===== src/rtl/pool_window_feeder.sv =====
// pool_window_feeder
//   Sits between the convolution output stream and the 2x2 average pooler.
//   Buffers one even row of the raster-order input, forms non-overlapping
//   2x2 stride-2 windows, runs the pooler start/finish handshake for each
//   window and forwards the pooled pixel downstream with an end-of-frame flag.
//
// Ports
//   clk, rst                 clock, asynchronous active-high reset
//   in_valid/in_ready        input pixel stream handshake
//   in_pixel                 input pixel, raster order, signed
//   win_start                pooler start, level, held until pool_finish
//   win_p00..win_p11         window pixels [row][col] presented to the pooler
//   pool_finish, pool_pixel  pooler completion flag and result
//   out_valid/out_ready      output stream handshake
//   out_pixel, out_last      pooled pixel, final-window-of-frame marker
module pool_window_feeder #(
    parameter int IMG_W  = 8,
    parameter int IMG_H  = 8,
    parameter int DATA_W = 16
) (
    input  logic              clk,
    input  logic              rst,
    input  logic              in_valid,
    output logic              in_ready,
    input  logic [DATA_W-1:0] in_pixel,
    output logic              win_start,
    output logic [DATA_W-1:0] win_p00,
    output logic [DATA_W-1:0] win_p01,
    output logic [DATA_W-1:0] win_p10,
    output logic [DATA_W-1:0] win_p11,
    input  logic              pool_finish,
    input  logic [DATA_W-1:0] pool_pixel,
    output logic              out_valid,
    input  logic              out_ready,
    output logic [DATA_W-1:0] out_pixel,
    output logic              out_last
);

    localparam int CW = (IMG_W > 1) ? $clog2(IMG_W) : 1;
    localparam int RW = (IMG_H > 1) ? $clog2(IMG_H) : 1;

    localparam logic [CW-1:0] COL_MAX = CW'(IMG_W - 1);
    localparam logic [RW-1:0] ROW_MAX = RW'(IMG_H - 1);
    localparam logic [CW-1:0] ONE_C   = CW'(1);
    localparam logic [RW-1:0] ONE_R   = RW'(1);
    // Last odd row/column: an odd trailing row/column never completes a window.
    localparam logic [CW-1:0] LAST_WIN_COL = CW'((IMG_W / 2) * 2 - 1);
    localparam logic [RW-1:0] LAST_WIN_ROW = RW'((IMG_H / 2) * 2 - 1);

    typedef enum logic [1:0] {FILL, ISSUE, DRAIN} state_t;

    state_t            state_reg;
    logic [CW-1:0]     col_reg;
    logic [RW-1:0]     row_reg;
    logic [DATA_W-1:0] left_reg;
    logic [DATA_W-1:0] lb [IMG_W];
    logic [DATA_W-1:0] win_p00_reg, win_p01_reg, win_p10_reg, win_p11_reg;
    logic              win_start_reg;
    logic              win_last_reg;
    logic              out_valid_reg;
    logic [DATA_W-1:0] out_pixel_reg;
    logic              out_last_reg;
    logic              out_taken_reg;

    logic accept;
    logic win_done;

    // in_ready is forced low while reset is asserted, not just after it.
    assign in_ready = (state_reg == FILL) && !rst;
    assign accept   = in_valid && in_ready;
    // Odd row and odd column means the bottom-right pixel of a window.
    assign win_done = accept && row_reg[0] && col_reg[0];

    assign win_start = win_start_reg;
    assign win_p00   = win_p00_reg;
    assign win_p01   = win_p01_reg;
    assign win_p10   = win_p10_reg;
    assign win_p11   = win_p11_reg;
    assign out_valid = out_valid_reg;
    assign out_pixel = out_pixel_reg;
    assign out_last  = out_last_reg;

    // Line buffer holds the even row; contents are don't-care after reset.
    always_ff @(posedge clk) begin
        if (accept && !row_reg[0]) begin
            lb[col_reg] <= in_pixel;
        end
    end

    always_ff @(posedge clk or posedge rst) begin
        if (rst) begin
            state_reg     <= FILL;
            col_reg       <= '0;
            row_reg       <= '0;
            left_reg      <= '0;
            win_p00_reg   <= '0;
            win_p01_reg   <= '0;
            win_p10_reg   <= '0;
            win_p11_reg   <= '0;
            win_start_reg <= 1'b0;
            win_last_reg  <= 1'b0;
            out_valid_reg <= 1'b0;
            out_pixel_reg <= '0;
            out_last_reg  <= 1'b0;
            out_taken_reg <= 1'b0;
        end else begin
            if (accept) begin
                left_reg <= in_pixel;
                if (col_reg == COL_MAX) begin
                    col_reg <= '0;
                    row_reg <= (row_reg == ROW_MAX) ? '0 : row_reg + ONE_R;
                end else begin
                    col_reg <= col_reg + ONE_C;
                end
            end

            case (state_reg)
                FILL: begin
                    if (win_done) begin
                        win_p00_reg   <= lb[col_reg - ONE_C];
                        win_p01_reg   <= lb[col_reg];
                        win_p10_reg   <= left_reg;
                        win_p11_reg   <= in_pixel;
                        win_last_reg  <= (row_reg == LAST_WIN_ROW) &&
                                         (col_reg == LAST_WIN_COL);
                        win_start_reg <= 1'b1;
                        state_reg     <= ISSUE;
                    end
                end
                ISSUE: begin
                    if (pool_finish) begin
                        out_pixel_reg <= pool_pixel;
                        out_last_reg  <= win_last_reg;
                        out_valid_reg <= 1'b1;
                        out_taken_reg <= 1'b0;
                        win_start_reg <= 1'b0;
                        state_reg     <= DRAIN;
                    end
                end
                DRAIN: begin
                    // Output may be taken while the pooler still holds finish;
                    // remember that and wait for finish to drop before the
                    // next window so the pooler sees a fresh start.
                    if (out_ready && out_valid_reg) begin
                        out_valid_reg <= 1'b0;
                        out_taken_reg <= 1'b1;
                    end
                    if ((out_ready || out_taken_reg) && !pool_finish) begin
                        out_valid_reg <= 1'b0;
                        out_taken_reg <= 1'b0;
                        state_reg     <= FILL;
                    end
                end
                default: state_reg <= FILL;
            endcase
        end
    end

endmodule


===== config.mk =====
export PLATFORM = asap7
export DESIGN_NAME = pool_window_feeder
export DESIGN_NICKNAME = d
export VERILOG_FILES = /design/src/rtl/pool_window_feeder.sv
export SDC_FILE = /design/constraint.sdc
export NUM_CORES = 1
export LEC_CHECK = 0
export ABC_CLOCK_PERIOD_IN_PS = 2280
export BUFFER_PORTS_ARGS = -buffer_cell BUFx4_ASAP7_75t_R
export CORE_AREA = 1.5 1.5 21.8 22
export CORNER = WC
export CTS_CLUSTER_DIAMETER = 10
export DETAILED_ROUTE_END_ITERATION = 8
export DIE_AREA = 0 0 23.3 23.5
export MAX_ROUTING_LAYER = M5
export PLACE_DENSITY_LB_ADDON = 0.15
export SLEW_MARGIN = 20
export SYNTH_ARGS = -nofsm -noshare
export SYNTH_HDL_FRONTEND = slang
export SYNTH_SLANG_ARGS = --single-unit

===== constraint.sdc =====
# times in ps, capacitances in fF
create_clock -name clk -period 2280 [get_ports clk]
set_input_delay 456 -clock clk [delete_from_list [all_inputs] [get_ports clk]]
set_output_delay 456 -clock clk [all_outputs]
set_load 1 [all_outputs]

==> impl_metrics.env, run 1 <==
export IMPL_cts_resized=0
export IMPL_clkLatencyLatePin_ps=149
export IMPL_finalSetupViolCount=0
export IMPL_synth_avg_cell_area_um2=0.135
export IMPL_slew_violations=0
export IMPL_ant_nets=0
export IMPL_fin_setup_tns_ps=0
export IMPL_drive_gt1_share_pct=35.7
export IMPL_synth_seq_cells=237
export IMPL_leakagePower_nw=1900
export IMPL_path_class="in2out"
export IMPL_power_per_cell_area_nw_per_um2=2700
export IMPL_vias_per_cell=7.24
export IMPL_dr_pass1_iters=4
export IMPL_hold_viol=0
export IMPL_timing_final_ws_setup_ps=1252
export IMPL_cts_tree="built"
export IMPL_grt_pass1_wl_um=5920
export IMPL_dp_cells=1496
export IMPL_numPortBuffers=120
export IMPL_drt_initial_drc_count=252
export IMPL_core_um2=410
export IMPL_drv_cap=0
export IMPL_stdcell_count=1563
export IMPL_cp_required_ps=1824
export IMPL_holdPathStages=1
export IMPL_hold_buffers=0
export IMPL_fin_nets=1428
export IMPL_arrival_ps=572
export IMPL_relSlewSlack_pct=25.8
export IMPL_cp_max_fo=9
export IMPL_routedWlPerCell_um=2.55
export IMPL_regMostFlops="lb"
export IMPL_grt_overflow_total=0
export IMPL_synth_cell_types=33
export IMPL_dpl_hpwl_um=2630
export IMPL_finClkSkew_ps=12.3
export IMPL_drcViolationCount=0
export IMPL_hold_class="reg2reg"
export IMPL_syn_area_um2=166
export IMPL_areaGrowthSynthToFinish_pct=12.7
export IMPL_fin_crit_ps=1028
export IMPL_max_freq_mhz=972
export IMPL_grtUsageTotal_pct=11.2
export IMPL_ir_worst_vdd_uv=691
export IMPL_die_w_um=23.3
export IMPL_post_route_period_util_pct=45.1
export IMPL_h_tree_depth=1
export IMPL_cts_made_buffers=29
export IMPL_cp_start_kind="input port"
export IMPL_largest_register_ffs=128
export IMPL_cts_sinks=237
export IMPL_synth_async_reset_ratio_pct=46.0
export IMPL_r2r_cells=6
export IMPL_worst_hold_slack_ps=83.8
export IMPL_ys_warn_count=1
export IMPL_grt_pass1_vias=9660
export IMPL_rsz0062_at_grt="no"
export IMPL_status="finished clean"
export IMPL_synth_cells=1228
export IMPL_start_util_pct=40.4
export IMPL_ys_flop_type="DFFHQNx1"
export IMPL_layout_common_cells="OA21x2, INVx1, NAND2x1"
export IMPL_ys_seq_area_share_pct=47.4
export IMPL_die_area_um2=548
export IMPL_rows=75
export IMPL_clk_path_buf_depth=3
export IMPL_tightest_slew_ps=238
export IMPL_die_height_um=23.5
export IMPL_routed_wl_um=3980
export IMPL_cts_setup_buffers=0
export IMPL_num_vias=11300
export IMPL_power_total_uw=504
export IMPL_pre_cts_slack_ps=1253
export IMPL_grt_start_max_net_pins=69
export IMPL_io_pins=121
export IMPL_place_gp_congestion=0.608
export IMPL_cts_root_buf="BUFx4"
export IMPL_end_kind="primary output"
export IMPL_clkTransAtPathRegs_ps=22
export IMPL_diodes=0
export IMPL_final_common_cell="OA21x2"
[metrics by stage]
| stage | util, % | instance area (um^2) |
|---|---|---|
| after floorplan | - | 171 |
| final | 45.6 | 187 |
| after global placement | 43.3 | 177 |
| after global routing | 45.6 | 187 |
| after detailed placement | 43.3 | 177 |
| after CTS | 44.9 | 184 |
[logic make-up (layout without fill, tap and decap cells)]
kind of cell           after synthesis  in the layout  share of synthesized area, %
flip-flops                         237            237                          47.4
AO/OA/AOI/OAI                      315            315                          20.8
other                                1            109                        0.0264
AND/OR/NAND/NOR                    356            356                          19.6
XOR/XNOR                             4              4                         0.387
buffers and inverters              315            392                          11.7
[synthesized netlist by cell type (10+ instances only)]
library cell | count | share of area [%]
AO21x1 | 13 | 0.69
OA21x2 | 232 | 14
AO32x1 | 15 | 1.1
NOR2x1 | 10 | 0.53
DFFHQNx1 | 128 | 23
OA211x2 | 27 | 1.9
BUFx2 | 84 | 3.7
BUFx6f | 20 | 1.8
OA31x2 | 14 | 1.8
BUFx3 | 17 | 0.90
INVx1 | 188 | 5.0
OR3x1 | 99 | 5.2
NAND2x1 | 175 | 9.2
OR2x2 | 18 | 0.95
DFFASRHQNx1 | 109 | 25
OR5x1 | 40 | 2.8
[layout make-up]
cell class / instances / area [um^2]
Multi-Input combinational cell: 675 / 67.7
Inverter: 189 / 8.33
Tap cell: 150 / 4.37
Tie cell: 109 / 4.77
Sequential cell: 237 / 78.6
Clock buffer: 48 / 6.53
Fill cell: 2120 / 223
Clock inverter: 5 / 0.219
Timing Repair Buffer: 150 / 16.3
[report_power, final]
part	total, mW	internal (mW)	leakage, nW	switching (mW)
sequential	0.208	0.180	686	0.0274
combinational	0.221	0.118	1100	0.102
clock	0.0744	0.0408	117	0.0335
total	0.504	0.339	1900	0.163
[final timing paths]
kind / from / endpoint / slack (ps)
min in group asynchronous: rst / state_reg[0]$_DFFE_PP0P_ / 386
max: rst / in_ready / 1252
min: win_last_reg$_DFFE_PP0P_ / win_last_reg$_DFFE_PP0P_ / 84
max reg2reg: col_reg[1]$_DFFE_PP0P_ / lb[2][8]$_DFFE_PP_ / 1548
max in group asynchronous: rst / win_p01[8]$_DFFE_PP0P_ / 1650
min reg2reg: win_last_reg$_DFFE_PP0P_ / win_last_reg$_DFFE_PP0P_ / 84
[routing by layer]
| layer | global-route usage [%] | vias to the layer above | share of wire, % | wire [um] |
|---|---|---|---|---|
| M7 | - | - | 0 | 0 |
| M6 | - | 0 | 0 | 0 |
| M5 | 1.76 | 0 | 2.8 | 113 |
| M4 | 1.84 | 119 | 7.6 | 304 |
| M3 | 15.9 | 569 | 45 | 1800 |
| M2 | 22.7 | 6397 | 44 | 1760 |
| M1 | - | 4233 | - | - |
[worst max-delay path, cell delays in order]
cell and delay, ps:
BUFx4 41, NOR2x1 28, BUFx4 46
(Power assumes the default switching activity.)
==> run 2, diff against run 1 <==
--- a/config.mk
+++ b/config.mk
@@ -5,7 +5,7 @@
 export SDC_FILE = /design/constraint.sdc
 export NUM_CORES = 1
 export LEC_CHECK = 0
-export ABC_CLOCK_PERIOD_IN_PS = 2280
+export ABC_CLOCK_PERIOD_IN_PS = 963
 export BUFFER_PORTS_ARGS = -buffer_cell BUFx4_ASAP7_75t_R
 export CORE_AREA = 1.5 1.5 21.8 22
 export CORNER = WC
==> constraint.sdc (replaced) <==
# times in ps, capacitances in fF
create_clock -name clk -period 963 [get_ports clk]
set_input_delay 192.6 -clock clk [delete_from_list [all_inputs] [get_ports clk]]
set_output_delay 192.6 -clock clk [all_outputs]
set_load 1 [all_outputs]
==> run 2 against run 1 <==
  * Clock skew grew 0.35 ps
  * Clock power increased to 2.7 times the previous value
  * Non-clock buffer count decreased by 3
  * Power up 140%
  * Sequential power up 140%
  * Cell count down 0.19%
  * Critical path type is now reg2reg
  * Largest power group unchanged
  * Final area is 0.16% higher
  * Sequential cell count unchanged
  * Register-to-register slack worse by 1300 ps
  * Clock-buffer cell count grew 5
  * First-iteration DRC count decreased by 2.4%
==> impl_metrics.env, run 2 (synthesis results as in run 1) <==
export IMPL_status="finished clean"
export IMPL_cts_made_buffers=29
export IMPL_finalSetupViolCount=0
export IMPL_vias_per_cell=7.26
export IMPL_stdcell_count=1560
export IMPL_fin_area_um2=187
export IMPL_holdPathStages=1
export IMPL_worst_hold_slack_ps=83.0
export IMPL_post_route_period_util_pct=72.1
export IMPL_h_tree_depth=1
export IMPL_hold_viol=0
export IMPL_r2r_cells=4
export IMPL_routed_wl_um=4050
export IMPL_clkLatencyLatePin_ps=150
export IMPL_power_per_cell_area_nw_per_um2=6500
export IMPL_cp_max_fo=23
export IMPL_rows=75
export IMPL_place_area_um2=178
export IMPL_pre_cts_slack_ps=256
export IMPL_grt_start_max_net_pins=80
export IMPL_die_area_um2=548
export IMPL_routedWlPerCell_um=2.59
export IMPL_fin_crit_ps=694
export IMPL_place_gp_congestion=0.600
export IMPL_hold_class="reg2reg"
export IMPL_num_vias=11300
export IMPL_seq_area_um2=78.6
export IMPL_finClkSkew_ps=12.7
export IMPL_cts_resized=0
export IMPL_grt_pass1_wl_um=5930
export IMPL_multi_input_area_um2=67.7
export IMPL_clkTransAtPathRegs_ps=23
export IMPL_regMostFlops="lb"
export IMPL_cts_setup_buffers=0
export IMPL_relSlewSlack_pct=22.9
export IMPL_fin_nets=1425
export IMPL_start_util_pct=40.4
export IMPL_dr_pass1_iters=5
export IMPL_rsz0062_at_grt="no"
export IMPL_cp_required_ps=1087
export IMPL_drv_cap=0
export IMPL_fillers=2128
export IMPL_largest_register_ffs=128
export IMPL_layout_common_cells="OA21x2, INVx1, NAND2x1"
export IMPL_grtUsageTotal_pct=11.3
export IMPL_die_height_um=23.5
export IMPL_core_um2=410
export IMPL_cts_root_buf="BUFx4"
export IMPL_cts_sinks=237
export IMPL_grt_overflow_total=0
export IMPL_fin_setup_tns_ps=0
export IMPL_areaGrowthSynthToFinish_pct=12.9
export IMPL_max_freq_mhz=1440
export IMPL_io_pins=121
export IMPL_numPortBuffers=120
export IMPL_diodes=0
export IMPL_final_common_cell="OA21x2"
export IMPL_hold_buffers=0
export IMPL_die_w_um=23.3
export IMPL_ir_worst_vdd_uv=1840
export IMPL_slew_violations=0
export IMPL_end_kind="register"
export IMPL_timing_final_ws_setup_ps=269
export IMPL_arrival_ps=818
export IMPL_drive_gt1_share_pct=35.9
export IMPL_drcViolationCount=0
export IMPL_leakagePower_nw=1900
export IMPL_path_class="reg2reg"
export IMPL_ant_nets=0
export IMPL_tightest_slew_ps=247
export IMPL_cts_tree="built"
export IMPL_drt_initial_drc_count=246
export IMPL_cp_start_kind="register"
export IMPL_grt_pass1_vias=9518
export IMPL_clk_path_buf_depth=3
export IMPL_dpl_hpwl_um=2700
export IMPL_dp_cells=1501
run 2: power by group:
part           internal (mW)  switching [mW]
logic                  0.278           0.243
registers              0.427          0.0691
clock network          0.118          0.0806
total                  0.823           0.392
run 2: worst paths after layout:
path	start	end	slack [ps]
max	col_reg[0]$_DFFE_PP0P_	lb[0][7]$_DFFE_PP_	269
max reg2reg	col_reg[0]$_DFFE_PP0P_	lb[0][7]$_DFFE_PP_	269
min in group asynchronous	rst	state_reg[1]$_DFFE_PP0P_	109
min	win_last_reg$_DFFE_PP0P_	win_last_reg$_DFFE_PP0P_	83
min reg2reg	win_last_reg$_DFFE_PP0P_	win_last_reg$_DFFE_PP0P_	83
max in group asynchronous	rst	win_p01[10]$_DFFE_PP0P_	668
run 2: layout make-up:
class / instances / area share (%)
Timing Repair Buffer: 147 / 8.29
Clock buffer: 53 / 4.18
Multi-Input combinational cell: 675 / 36.2
Inverter: 189 / 4.45
Tie cell: 109 / 2.55
Sequential cell: 237 / 42.0
Tap cell: 150 / 2.34
run 2: worst max-delay path, cell delays in order (launching register included):
cell and delay [ps]:
DFFASRHQNx1 176, NAND2x1 163, OR5x1 156, BUFx2 111, OA21x2 55
run 2: metal layers:
metal | global-route usage [%] | wire length, um
M2 | 23.2 | 1780
M3 | 15.7 | 1810
M4 | 1.97 | 351
M5 | 1.72 | 105
M6 | - | 0
M7 | - | 0
run 2: per-stage QoR:
stage,power (mW),utilization (%)
finish,1.22,45.7
global route,1.26,45.7
CTS,1.22,45.3
detailed placement,1.02,43.4
global placement,1.02,43.4
floorplan,0.924,-
==> run 3, diff against run 2 <==
--- a/config.mk
+++ b/config.mk
@@ -5,13 +5,14 @@
 export SDC_FILE = /design/constraint.sdc
 export NUM_CORES = 1
 export LEC_CHECK = 0
-export ABC_CLOCK_PERIOD_IN_PS = 963
+export ABC_AREA = 1
+export ABC_CLOCK_PERIOD_IN_PS = 710
 export BUFFER_PORTS_ARGS = -buffer_cell BUFx4_ASAP7_75t_R
-export CORE_AREA = 1.5 1.5 21.8 22
+export CORE_AREA = 1.5 1.5 22.9 23.1
 export CORNER = WC
 export CTS_CLUSTER_DIAMETER = 10
 export DETAILED_ROUTE_END_ITERATION = 8
-export DIE_AREA = 0 0 23.3 23.5
+export DIE_AREA = 0 0 24.4 24.6
 export MAX_ROUTING_LAYER = M5
 export PLACE_DENSITY_LB_ADDON = 0.15
 export SLEW_MARGIN = 20
==> constraint.sdc (replaced) <==
# times in ps, capacitances in fF
create_clock -name clk -period 710 [get_ports clk]
set_input_delay 142 -clock clk [delete_from_list [all_inputs] [get_ports clk]]
set_output_delay 142 -clock clk [all_outputs]
set_load 1 [all_outputs]
==> run 3 against run 2 <==
  * Sequential power up 48%
  * Cell count increased by 8.1%
  * Register-to-register slack worse by 130 ps
  * Global-route usage is 0.23 points higher
  * Combinational power increased by 77%
  * Via count is 8.1% higher
  * Critical endpoint is now lb[6][0]$_DFFE_PP_
==> impl_metrics.env, run 3 <==
export IMPL_cts_made_buffers=16
export IMPL_max_freq_mhz=1760
export IMPL_min_delay_worst_endpoint="left_reg[15]$_DFFE_PP0P_"
export IMPL_drive_gt1_share_pct=15.2
export IMPL_p_clk_share_pct=13.2
export IMPL_ys_seq_area_share_pct=42.4
export IMPL_fin_setup_tns_ps=0
export IMPL_synth_seq_cells=237
export IMPL_ant_nets=0
export IMPL_crit_top_cell="NAND2x1"
export IMPL_synth_top_area_cell="DFFASRHQNx1"
export IMPL_num_vias=12200
export IMPL_hold_buffers=0
export IMPL_synth_top_cell_area_share_pct=22.3
export IMPL_routedWlPerCell_um=2.65
export IMPL_wl_m2_um=1920
export IMPL_finClkSkew_ps=12.5
export IMPL_path_class="reg2reg"
export IMPL_timing_final_ws_setup_ps=143
export IMPL_core_um2=456
export IMPL_drv_cap=0
export IMPL_path_buf_inv=3
export IMPL_dpl_hpwl_um=3060
export IMPL_clkTransAtPathRegs_ps=24
export IMPL_arrival_ps=657
export IMPL_tightest_slew_ps=270
export IMPL_fin_crit_ps=567
export IMPL_clkLatencyLatePin_ps=122
export IMPL_rsz0062_at_grt="no"
export IMPL_hold_class="in2reg"
export IMPL_routed_wl_um=4480
export IMPL_sw_frac_of_total_pct=41.6
export IMPL_clk_path_buf_depth=3
export IMPL_synth_cells=1339
export IMPL_dr_pass1_iters=3
export IMPL_grt_overflow_total=0
export IMPL_place_gp_congestion=0.582
export IMPL_p_seq_share_pct=38.5
export IMPL_drt_initial_drc_count=225
export IMPL_worstReg2RegEnd="lb[6][0]$_DFFE_PP_"
export IMPL_dr_wl_m3_um=2160
export IMPL_start_util_pct=40.7
export IMPL_cp_max_fo=24
export IMPL_crit_family="buffers and inverters"
export IMPL_die_height_um=24.6
export IMPL_grtUsageTotal_pct=11.5
export IMPL_cts_tree="built"
export IMPL_die_area_um2=600
export IMPL_cts_root_buf="BUFx8"
export IMPL_crit_start="col_reg[2]$_DFFE_PP0P_"
export IMPL_drcViolationCount=0
export IMPL_cts_resized=0
export IMPL_regMostFlops="lb"
export IMPL_wl_m4_um=334
export IMPL_p_switching_uw=794
export IMPL_ir_worst_vdd_uv=3960
export IMPL_place_area_um2=201
export IMPL_ys_flop_type="DFFHQNx1"
export IMPL_grt_pass1_vias=11100
export IMPL_hp_start="in_pixel[15]"
export IMPL_slew_violations=0
export IMPL_die_w_um=24.4
export IMPL_pre_cts_slack_ps=127
export IMPL_end_kind="register"
export IMPL_crit_chain="INVx1 -> BUFx2 -> NAND2x1 -> NOR2x1 -> BUFx3 -> NAND2x1 -> OAI21x1"
export IMPL_synthTopCellsByCount="OAI21x1, NOR2x1, NAND2x1, INVx1, DFFHQNx1"
export IMPL_diodes=0
export IMPL_syn_area_um2=186
export IMPL_cts_sinks=237
export IMPL_reg2reg_from="col_reg[2]$_DFFE_PP0P_"
export IMPL_areaGrowthSynthToFinish_pct=12.1
export IMPL_largest_register_ffs=128
export IMPL_yosysMostFrequentCell="OAI21x1"
export IMPL_internal_power_mw=1.11
export IMPL_post_route_period_util_pct=79.9
export IMPL_ys_warn_count=1
export IMPL_r2r_cells=7
export IMPL_hold_viol=0
export IMPL_leakagePower_nw=2080
export IMPL_finalSetupViolCount=0
export IMPL_relSlewSlack_pct=15.8
export IMPL_final_common_cell="OAI21x1"
export IMPL_slowest_delay_ps=140
export IMPL_status="finished clean"
export IMPL_grt_pass1_wl_um=6670
export IMPL_fin_nets=1556
export IMPL_numPortBuffers=120
export IMPL_synthTopCellsByArea="DFFASRHQNx1, DFFHQNx1, OAI21x1, NOR2x1, NAND2x1"
export IMPL_fin_area_um2=208
export IMPL_cp_required_ps=800
export IMPL_layout_common_cells="OAI21x1, NOR2x1, NAND2x1"
export IMPL_rows=79
export IMPL_h_tree_depth=1
export IMPL_synth_cell_types=32
export IMPL_cp_start_kind="register"
export IMPL_cts_setup_buffers=0
export IMPL_grt_start_max_net_pins=68
export IMPL_holdPathStages=2
export IMPL_rrSetupSlack_ps=143
export IMPL_power_per_cell_area_nw_per_um2=9180
export IMPL_p_comb_share_pct=48.4
export IMPL_crit_slowest_cell="DFFASRHQNx1"
export IMPL_synth_async_reset_ratio_pct=46.0
export IMPL_vias_per_cell=7.26
export IMPL_io_pins=121
export IMPL_synth_avg_cell_area_um2=0.139
## run 3: power groups by stage
stage	clock network [mW]	registers (mW)	logic (mW)
after global routing	0.264	0.747	0.976
after detailed placement	0	0.744	0.924
after CTS	0.255	0.736	0.926
after floorplan	0	0.719	0.743
final	0.251	0.735	0.923
after global placement	0	0.743	0.919
## run 3: cell type report
cell class | instances | area (um^2)
Clock buffer | 24 | 5.90
Clock inverter | 4 | 0.379
Fill cell | 2341 | 248
Inverter | 145 | 6.49
Multi-Input combinational cell | 847 | 91.1
Sequential cell | 237 | 78.6
Tap cell | 158 | 4.61
Tie cell | 109 | 4.77
Timing Repair Buffer | 163 | 16.1
## run 3: worst max-delay path by stage
stage                             end  slack, ps  cells past startpoint
2_1_floorplan  col_reg[0]$_DFFE_PP0P_         55                      1
3_3_place_gp      lb[5][12]$_DFFE_PP_        132                      8
3_5_place_dp       lb[5][8]$_DFFE_PP_        127                      8
4_1_cts           lb[6][14]$_DFFE_PP_        142                      7
5_1_grt           lb[6][14]$_DFFE_PP_        120                      7
6_report           lb[6][0]$_DFFE_PP_        143                      7
## run 3: kinds of logic (layout without fill, tap and decap cells)
family,after synthesis,after routing,synth area share (%)
xor gates and xnor gates,4,4,0.346
and+or+nand+nor,411,411,22.0
other,1,109,0.0236
buffers and inverters,254,336,8.52
DFF,237,237,42.4
AOI/OAI and AO/OA,432,432,26.7
## run 3: routing by layer
layer | track usage (%) | share of wire, % | up-vias
M4 | 1.71 | 7.5 | 64
M1 | - | - | 4598
M5 | 1.16 | 1.5 | 0
M2 | 22.4 | 43 | 7046
M6 | - | 0 | 0
M7 | - | 0 | -
M3 | 17.7 | 48 | 540
## run 3: stage by stage
step | instances | util [%] | hold slack [ps] | total power, mW
after floorplan | 1447 | - | 79.4 | 1.46
after global placement | 1657 | 44.1 | 84.1 | 1.66
after detailed placement | 1657 | 44.1 | 83.4 | 1.67
after CTS | 1685 | 45.5 | 77.9 | 1.92
after global routing | 1687 | 45.6 | 78.0 | 1.99
final | 1687 | 45.6 | 80.6 | 1.91
